**config.mk**
```make
export PLATFORM = ihp-sg13g2
export DESIGN_NAME = lcd_cmd_arbiter
export DESIGN_NICKNAME = d
export VERILOG_FILES = /design/src/rtl/lcd_cmd_arbiter.sv
export SDC_FILE = /design/constraint.sdc
export NUM_CORES = 1
export LEC_CHECK = 0
export BUFFER_PORTS_ARGS = -buffer_cell sg13g2_buf_4
export CAP_MARGIN = 20
export CORE_ASPECT_RATIO = 1.1
export CORE_UTILIZATION = 40
export DETAILED_ROUTE_END_ITERATION = 8
export GPL_TIMING_DRIVEN = 0
export HOLD_SLACK_MARGIN = 0.03
export PLACE_DENSITY_LB_ADDON = 0.3
export SYNTH_ARGS = -nofsm -noshare
export SYNTH_HDL_FRONTEND = slang
export SYNTH_SLANG_ARGS = --single-unit
export TNS_END_PERCENT = 1
```
**constraint.sdc**
```tcl
create_clock -name clk -period 1.29 [get_ports clk]
set_input_delay 0.258 -clock clk [delete_from_list [all_inputs] [get_ports clk]]
set_output_delay 0.258 -clock clk [all_outputs]
set_load 0.01 [all_outputs]
```
**src/rtl/lcd_cmd_arbiter.sv**
```systemverilog
// Round-robin arbiter for the shared character-LCD write port. It serializes each
// granted requester's writes and holds the port for the panel execution time after each one.
module lcd_cmd_arbiter #(
    parameter int T_SHORT = 740,
    parameter int T_CLEAR = 30400
) (
    input  logic        clk,
    input  logic        rst,
    input  logic [3:0]  req,
    input  logic [3:0]  wr_i,
    input  logic [3:0]  dr_i,
    input  logic [31:0] dbi_i,
    input  logic [31:0] direc_i,
    output logic [3:0]  gnt,
    output logic [3:0]  rdy,
    output logic        wr,
    output logic        dr,
    output logic [7:0]  dbi,
    output logic [7:0]  direc
);

    localparam int T_MAX = (T_CLEAR > T_SHORT) ? T_CLEAR : T_SHORT;
    localparam int CW    = $clog2(T_MAX + 1);
    localparam logic [CW-1:0] LD_SHORT = CW'(T_SHORT - 1);
    localparam logic [CW-1:0] LD_CLEAR = CW'(T_CLEAR - 1);

    typedef enum logic [1:0] {IDLE, READY, ISSUE, WAIT} state_t;

    state_t          state;
    logic [1:0]      ptr;
    logic [CW-1:0]   cnt;
    logic            is_instr;
    logic [1:0]      pick_idx;
    logic            pick_hit;

    // Search ptr+1, ptr+2, ptr+3, ptr; walking the offsets downward lets the
    // nearest set bit overwrite any farther one.
    always_comb begin
        pick_idx = ptr;
        pick_hit = 1'b0;
        for (int i = 4; i >= 1; i--) begin
            if (req[ptr + 2'(i)]) begin
                pick_idx = ptr + 2'(i);
                pick_hit = 1'b1;
            end
        end
    end

    always_ff @(posedge clk or negedge rst) begin
        if (!rst) begin
            state    <= IDLE;
            ptr      <= 2'd3;
            cnt      <= '0;
            is_instr <= 1'b0;
            gnt      <= '0;
            rdy      <= '0;
            wr       <= 1'b0;
            dr       <= 1'b0;
            dbi      <= '0;
            direc    <= '0;
        end else begin
            case (state)
                IDLE: begin
                    if (pick_hit) begin
                        gnt   <= 4'b0001 << pick_idx;
                        rdy   <= 4'b0001 << pick_idx;
                        ptr   <= pick_idx;
                        state <= READY;
                    end
                end
                READY: begin
                    // Instruction strobe takes priority; a simultaneous data strobe is dropped.
                    if (dr_i[ptr]) begin
                        direc    <= direc_i[ptr*8 +: 8];
                        dr       <= 1'b1;
                        is_instr <= 1'b1;
                        rdy      <= '0;
                        state    <= ISSUE;
                    end else if (wr_i[ptr]) begin
                        dbi      <= dbi_i[ptr*8 +: 8];
                        wr       <= 1'b1;
                        is_instr <= 1'b0;
                        rdy      <= '0;
                        state    <= ISSUE;
                    end else if (!req[ptr]) begin
                        gnt   <= '0;
                        rdy   <= '0;
                        state <= IDLE;
                    end
                end
                ISSUE: begin
                    wr  <= 1'b0;
                    dr  <= 1'b0;
                    cnt <= (is_instr && (direc == 8'h01 || direc == 8'h02)) ? LD_CLEAR : LD_SHORT;
                    state <= WAIT;
                end
                WAIT: begin
                    if (cnt == '0) begin
                        if (req[ptr]) begin
                            rdy   <= gnt;
                            state <= READY;
                        end else begin
                            gnt   <= '0;
                            state <= IDLE;
                        end
                    end else begin
                        cnt <= cnt - 1'b1;
                    end
                end
                default: state <= IDLE;
            endcase
        end
    end

endmodule

```
* After elaboration in Yosys (flattened, before gate mapping)
Index checks and enable logic that the tools add are counted.
** Storage, ports and cells
- Bits in registers :: 46
- Bits of input ports :: 78
- Output and inout port bits :: 26
- Logic and storage cells :: 102
** Cells by class
- Add/subtract/negate cells :: 4
- Order comparisons :: 4
- Equality and inequality tests :: 14
- Shift-type cells :: 3
- Mux-type cells :: 48
- Bitwise operators :: 1
- Reductions and logical operators :: 18
** Operators with widths (count)
- variable part select 32 x 6 -> 8 bit :: 2
- 2-to-1 mux 4 bit :: 10
- 2-to-1 mux 15 bit :: 2
- case mux 15 bit (2 select lines) :: 1
- case mux 4 bit (3 select lines) :: 2
- 2-to-1 mux 1 bit :: 16
- 2-to-1 mux 2 bit :: 8
- inequality test 2 bit (second input constant) :: 8
- zero test 15 bit :: 1
- subtractor 15 x 1 -> 15 bit (second input constant) :: 1
- binary-select mux 1 bit (select 2 bit) :: 6
- less-than comparator 2 x 3 -> 1 bit (second input constant) :: 4
- AND reduction 2 bit :: 5
- AND reduction 5 bit :: 2
- AND reduction 3 bit :: 3
- equality test 8 x 1 -> 1 bit (second input constant) :: 1
- equality test 8 x 2 -> 1 bit (second input constant) :: 1
- case mux 2 bit (4 select lines) :: 1
- nonzero test 2 bit :: 3
- adder 2 bit (second input constant) :: 2
- equality test 2 bit (second input constant) :: 2
- inequality test 4 bit (second input constant) :: 1
- case mux 1 bit (2 select lines) :: 2
- << shifter 1 x 2 -> 4 bit (first input constant) :: 1
- 7 further kinds :: 7

* Logic depth before layout (Yosys ltp)
- Depth after elaboration :: 9
- Mapped depth :: 8

* Least setup slack after synthesis
Ideal clock, no wire load.
- Path kind :: register to register
- From :: register cnt[0]
- To :: register cnt[7]
- Setup time :: 0.128 ns
- Data arrival time :: 1.086 ns
- Setup slack :: 0.076 ns
- Stages on the path, launching flop included :: 8
- Buffers on the path :: 2
- Period minus slack after synthesis :: 1.214 ns
- Path through :: dfrbpq_1 or3_1 buf_4 or4_1 buf_4 o21ai_1 mux2_1 a22oi_1
** Between the ends
- Cells in the longest elaborated chain, start to end :: 3
- Elaborated cells between the ends (all ways) :: 6
- Those cells by class :: add/sub (1); eq/ne (1); mux (2); reduce/logical (2)
** RTL lines
- start: declaration :: RTL line 31 : logic [CW-1:0] cnt;
- start signal: assignment :: RTL line 94 : cnt <= (is_instr && (direc == 8'h01 || direc == 8'h02)) ? LD_CLEAR : LD_SHORT;
- start signal: assignment :: RTL line 107 : cnt <= cnt - 1'b1;
- subtractor 15 x 1 -> 15 bit or zero test 15 bit (tied branches) :: RTL line 107, 98
- 2-to-1 mux 15 bit or inequality test 2 bit (tied branches)
- case mux 15 bit (2 select lines) or AND reduction 2 bit (tied branches)
Several ways; a longest one is shown, not always the timed one. The select of a mux whose other input is x is not followed.
A chain may end at the register's enable or synchronous reset.

* Worst setup path after layout
- From :: register cnt[5]
- To :: register cnt[10]
Same word-level chain as after synthesis.

==> results.md <==
* Area of the multi-input gates at 0.00271 mm^2
* Global-route wire length before repair at 19,600 um
* Leak Pwr at 0.402 uW
* Core area at 0.0127 mm^2
* Yosys reg bits at 46
* CTS tree: done
* Mapped Nets at 344
* Commonest non-fill, non-tap cell in the layout: buf_4
* Total placed cells including tap cells at 392
* Routability congestion estimate from global placement at 0.593
* Final setup fails at 7
* Area share of the largest cell type after synthesis at 0.435
* Cell repeated most along the worst path: buf_4
* Max incr delay on CP at 0.24 ns
* Pins over their fanout limit at 0
* Worst Setup End Kind: flop
* Global route overflow at 0
* Count of cell types in the netlist at 32
* Clk sinks at 46
* Pwr Density at 990 mW/mm^2
* Routed vias/inst at 6.34
* Root buf cell: buf_4
* Cts hold-fix bufs at 0
* Failing checks: setup timing
* Die X-Extent at 144 um
* Relative slew slack at 0.887
* Setup TNS at -0.297 ns
* Post-synthesis cell area at 0.00518 mm^2
* Initial Utilization at 0.409
* Synth Area per Inst at 19.5 um^2
* Count of warnings emitted by yosys at 1
* Final Max Slew Viols at 0
* Worst Skew at 0.00865 ns
* Diodes inserted at 0
* CP Max Fanout at 8
* RSZ-0062 raised after global routing: true
* Gr usage total at 0.0794
* TAP cells at 0
* Synth top area cells: dfrbpq_1 43%, mux4_1 14%, mux2_1 10%
* Worst Setup Path Type: reg -> reg
* Rows at 31
* Syn-to-layout area delta at 39.3%
* WP buf/inv at 2
* Via Count at 2,593
* Worst EP required at 1.41 ns
* Fin crit share at 1.05
* Crit path time final at 1.36 ns
* Worst Path Arrival at 1.48 ns
* Clock buffer depth at 2
* Final hold violation count at 0
* Num CTS Buffers at 9
* Seq. cell area at 0.00226 mm^2
* Status: finished, violations left
* Area leader, netlist: dfrbpq_1
* Fmax at 0.738 GHz
* WL/cell at 30.3 um
* Clk Latency, worst-skew pair at 0.23 ns
* CP max-delay cell: or4_1
* Final worst setup slack at -0.0651 ns
* Vias in the first global route at 2,837
* PortBufs at 103
* Crit path cell chain: or3_1 > or4_1 > buf_4 > buf_4 > nor2_2 > a221oi_1 > a21o_1
* CP startpoint kind: flop
* Fin nets at 487
* Share of cells above drive strength 1 at 0.381
* Ports at 104
* # Max-Cap Violations at 0
* Gate Count Post-Synth at 266
* Family with the most delay on the worst path: simple AND/OR/NAND/NOR gates
* Sequential area share after synthesis at 0.435
* DRC viols at 0
* Die H at 154 um
* Filler Cells Inserted at 660
* CTS clk-pin slew, worst paths at 0.05 ns
* DRT iter0 DRCs at 150
* Most frequent cells in the layout: 121 x buf_4, 44 x dfrbpq_1, 29 x mux2_1
* WL final at 12,400 um
* Power consumption at 7140 uW
* Non-filler cells in the finished layout at 409
* Antenna-violating nets left at 0
* TritonRoute pass-1 iters at 4
* Largest net degree at the start of global routing at 9
* Worst Hold Class: in -> reg
* Die ar. at 0.0222 mm^2
* CTS HTree Levels at 3
* Worst vdd ir at 9.61 mV
* Slew @ Worst Pin at 0.284 ns
* Detail Placement HPWL at 9880 um
* Initial antenna violation count at 0
## worst min-delay path, delay by kind of cell
family,cells,cell delay [ns]
and+or+nand+nor,1,0.06
buffers and inverters,1,0.08
AOI/OAI and AO/OA,1,0.08
## repair_timing
item / 4_1_cts / 5_1_grt
gates resized for setup: 28 / 12
setup buffers: 5 / 1
setup endpoints to repair: 44 / 38
pin swaps: 12 / 6
## logic make-up after synthesis
| kind of cell | after synthesis | share of synthesized area |
|---|---|---|
| and+or+nand+nor | 90 | 0.167 |
| AOI/OAI and AO/OA | 53 | 0.107 |
| xor gates and xnor gates | 1 | 0.00280 |
| DFF | 46 | 0.435 |
| muxes | 48 | 0.241 |
| buffers and inverters | 28 | 0.0476 |
## final cells by class
type / instances / area share
sequential: 46 / 0.313
clock buffer: 9 / 0.0181
inverter: 10 / 0.00829
clock inverter: 2 / 0.00151
buffer: 18 / 0.0289
timing repair buffer: 132 / 0.255
multi-input combinational: 192 / 0.376
## path summary, 6_finish.rpt
| path | from | to | slack, ns | depth (start not counted) |
|---|---|---|---|---|
| min in group asynchronous | rst | rdy[2] | 0.38 | 2 |
| max in group asynchronous | rst | direc[0] | 0.23 | 4 |
| max | cnt[5] | cnt[10] | -0.07 | 7 |
| min | req[2] | state[0] | 0.30 | 3 |
| max reg2reg | cnt[5] | cnt[10] | -0.07 | 7 |
| min reg2reg | is_instr | is_instr | 0.31 | 2 |
## flip-flops by register name (all words and copies together) (netlist names)
name and flops:
rdy 4, wr 1, ptr 2, gnt 4
dbi 8, cnt 15, is_instr 1, direc 8
dr 1, state 2
## Yosys cell counts
cell type / number
dfrbpq_1: 46
buf_8: 1
nor3_1: 7
or2_1: 5
nand4_1: 2
nor2_1: 13
nand2b_2: 1
and2_1: 2
xor2_1: 1
mux4_1: 19
mux2_1: 29
nor3_2: 1
nand3b_1: 3
a221oi_1: 6
nor4_2: 2
buf_4: 5
a21o_1: 8
or3_1: 4
nand2b_1: 1
nor2_2: 4
nand2_1: 20
inv_1: 10
nor4_1: 5
buf_2: 5
a22oi_1: 6
buf_1: 7
a21oi_1: 7
or4_1: 3
and3_1: 2
nand3_1: 12
o21ai_1: 26
nor2b_1: 3
## report_power, final
part | switching (uW) | internal, uW | total (uW)
sequential | 263 | 2760 | 3020
combinational | 1500 | 2050 | 3540
clock | 315 | 261 | 576
## metal layers
| metal | wire, um | vias up | track usage |
|---|---|---|---|
| Metal1 | - | 1335 | - |
| Metal2 | 6180 | 1183 | 0.188 |
| Metal3 | 5820 | 75 | 0.134 |
| Metal4 | 413 | 0 | 0 |
| Metal5 | 0 | - | 0 |
## stage by stage
| stage | hold slack, ns | setup slack (ns) | instance area (um^2) | util |
|---|---|---|---|---|
| 2_1_floorplan | 0.266 | 0.0761 | 5180 | - |
| 4_1_cts | 0.295 | -0.0613 | 7150 | 0.565 |
| 3_3_place_gp | 0.279 | -0.0918 | 6680 | 0.528 |
| 5_1_grt | 0.286 | -0.130 | 7220 | 0.570 |
| 6_report | 0.304 | -0.0651 | 7220 | 0.570 |
| 3_5_place_dp | 0.287 | -0.437 | 6840 | 0.541 |
(Power assumes the default switching activity.)
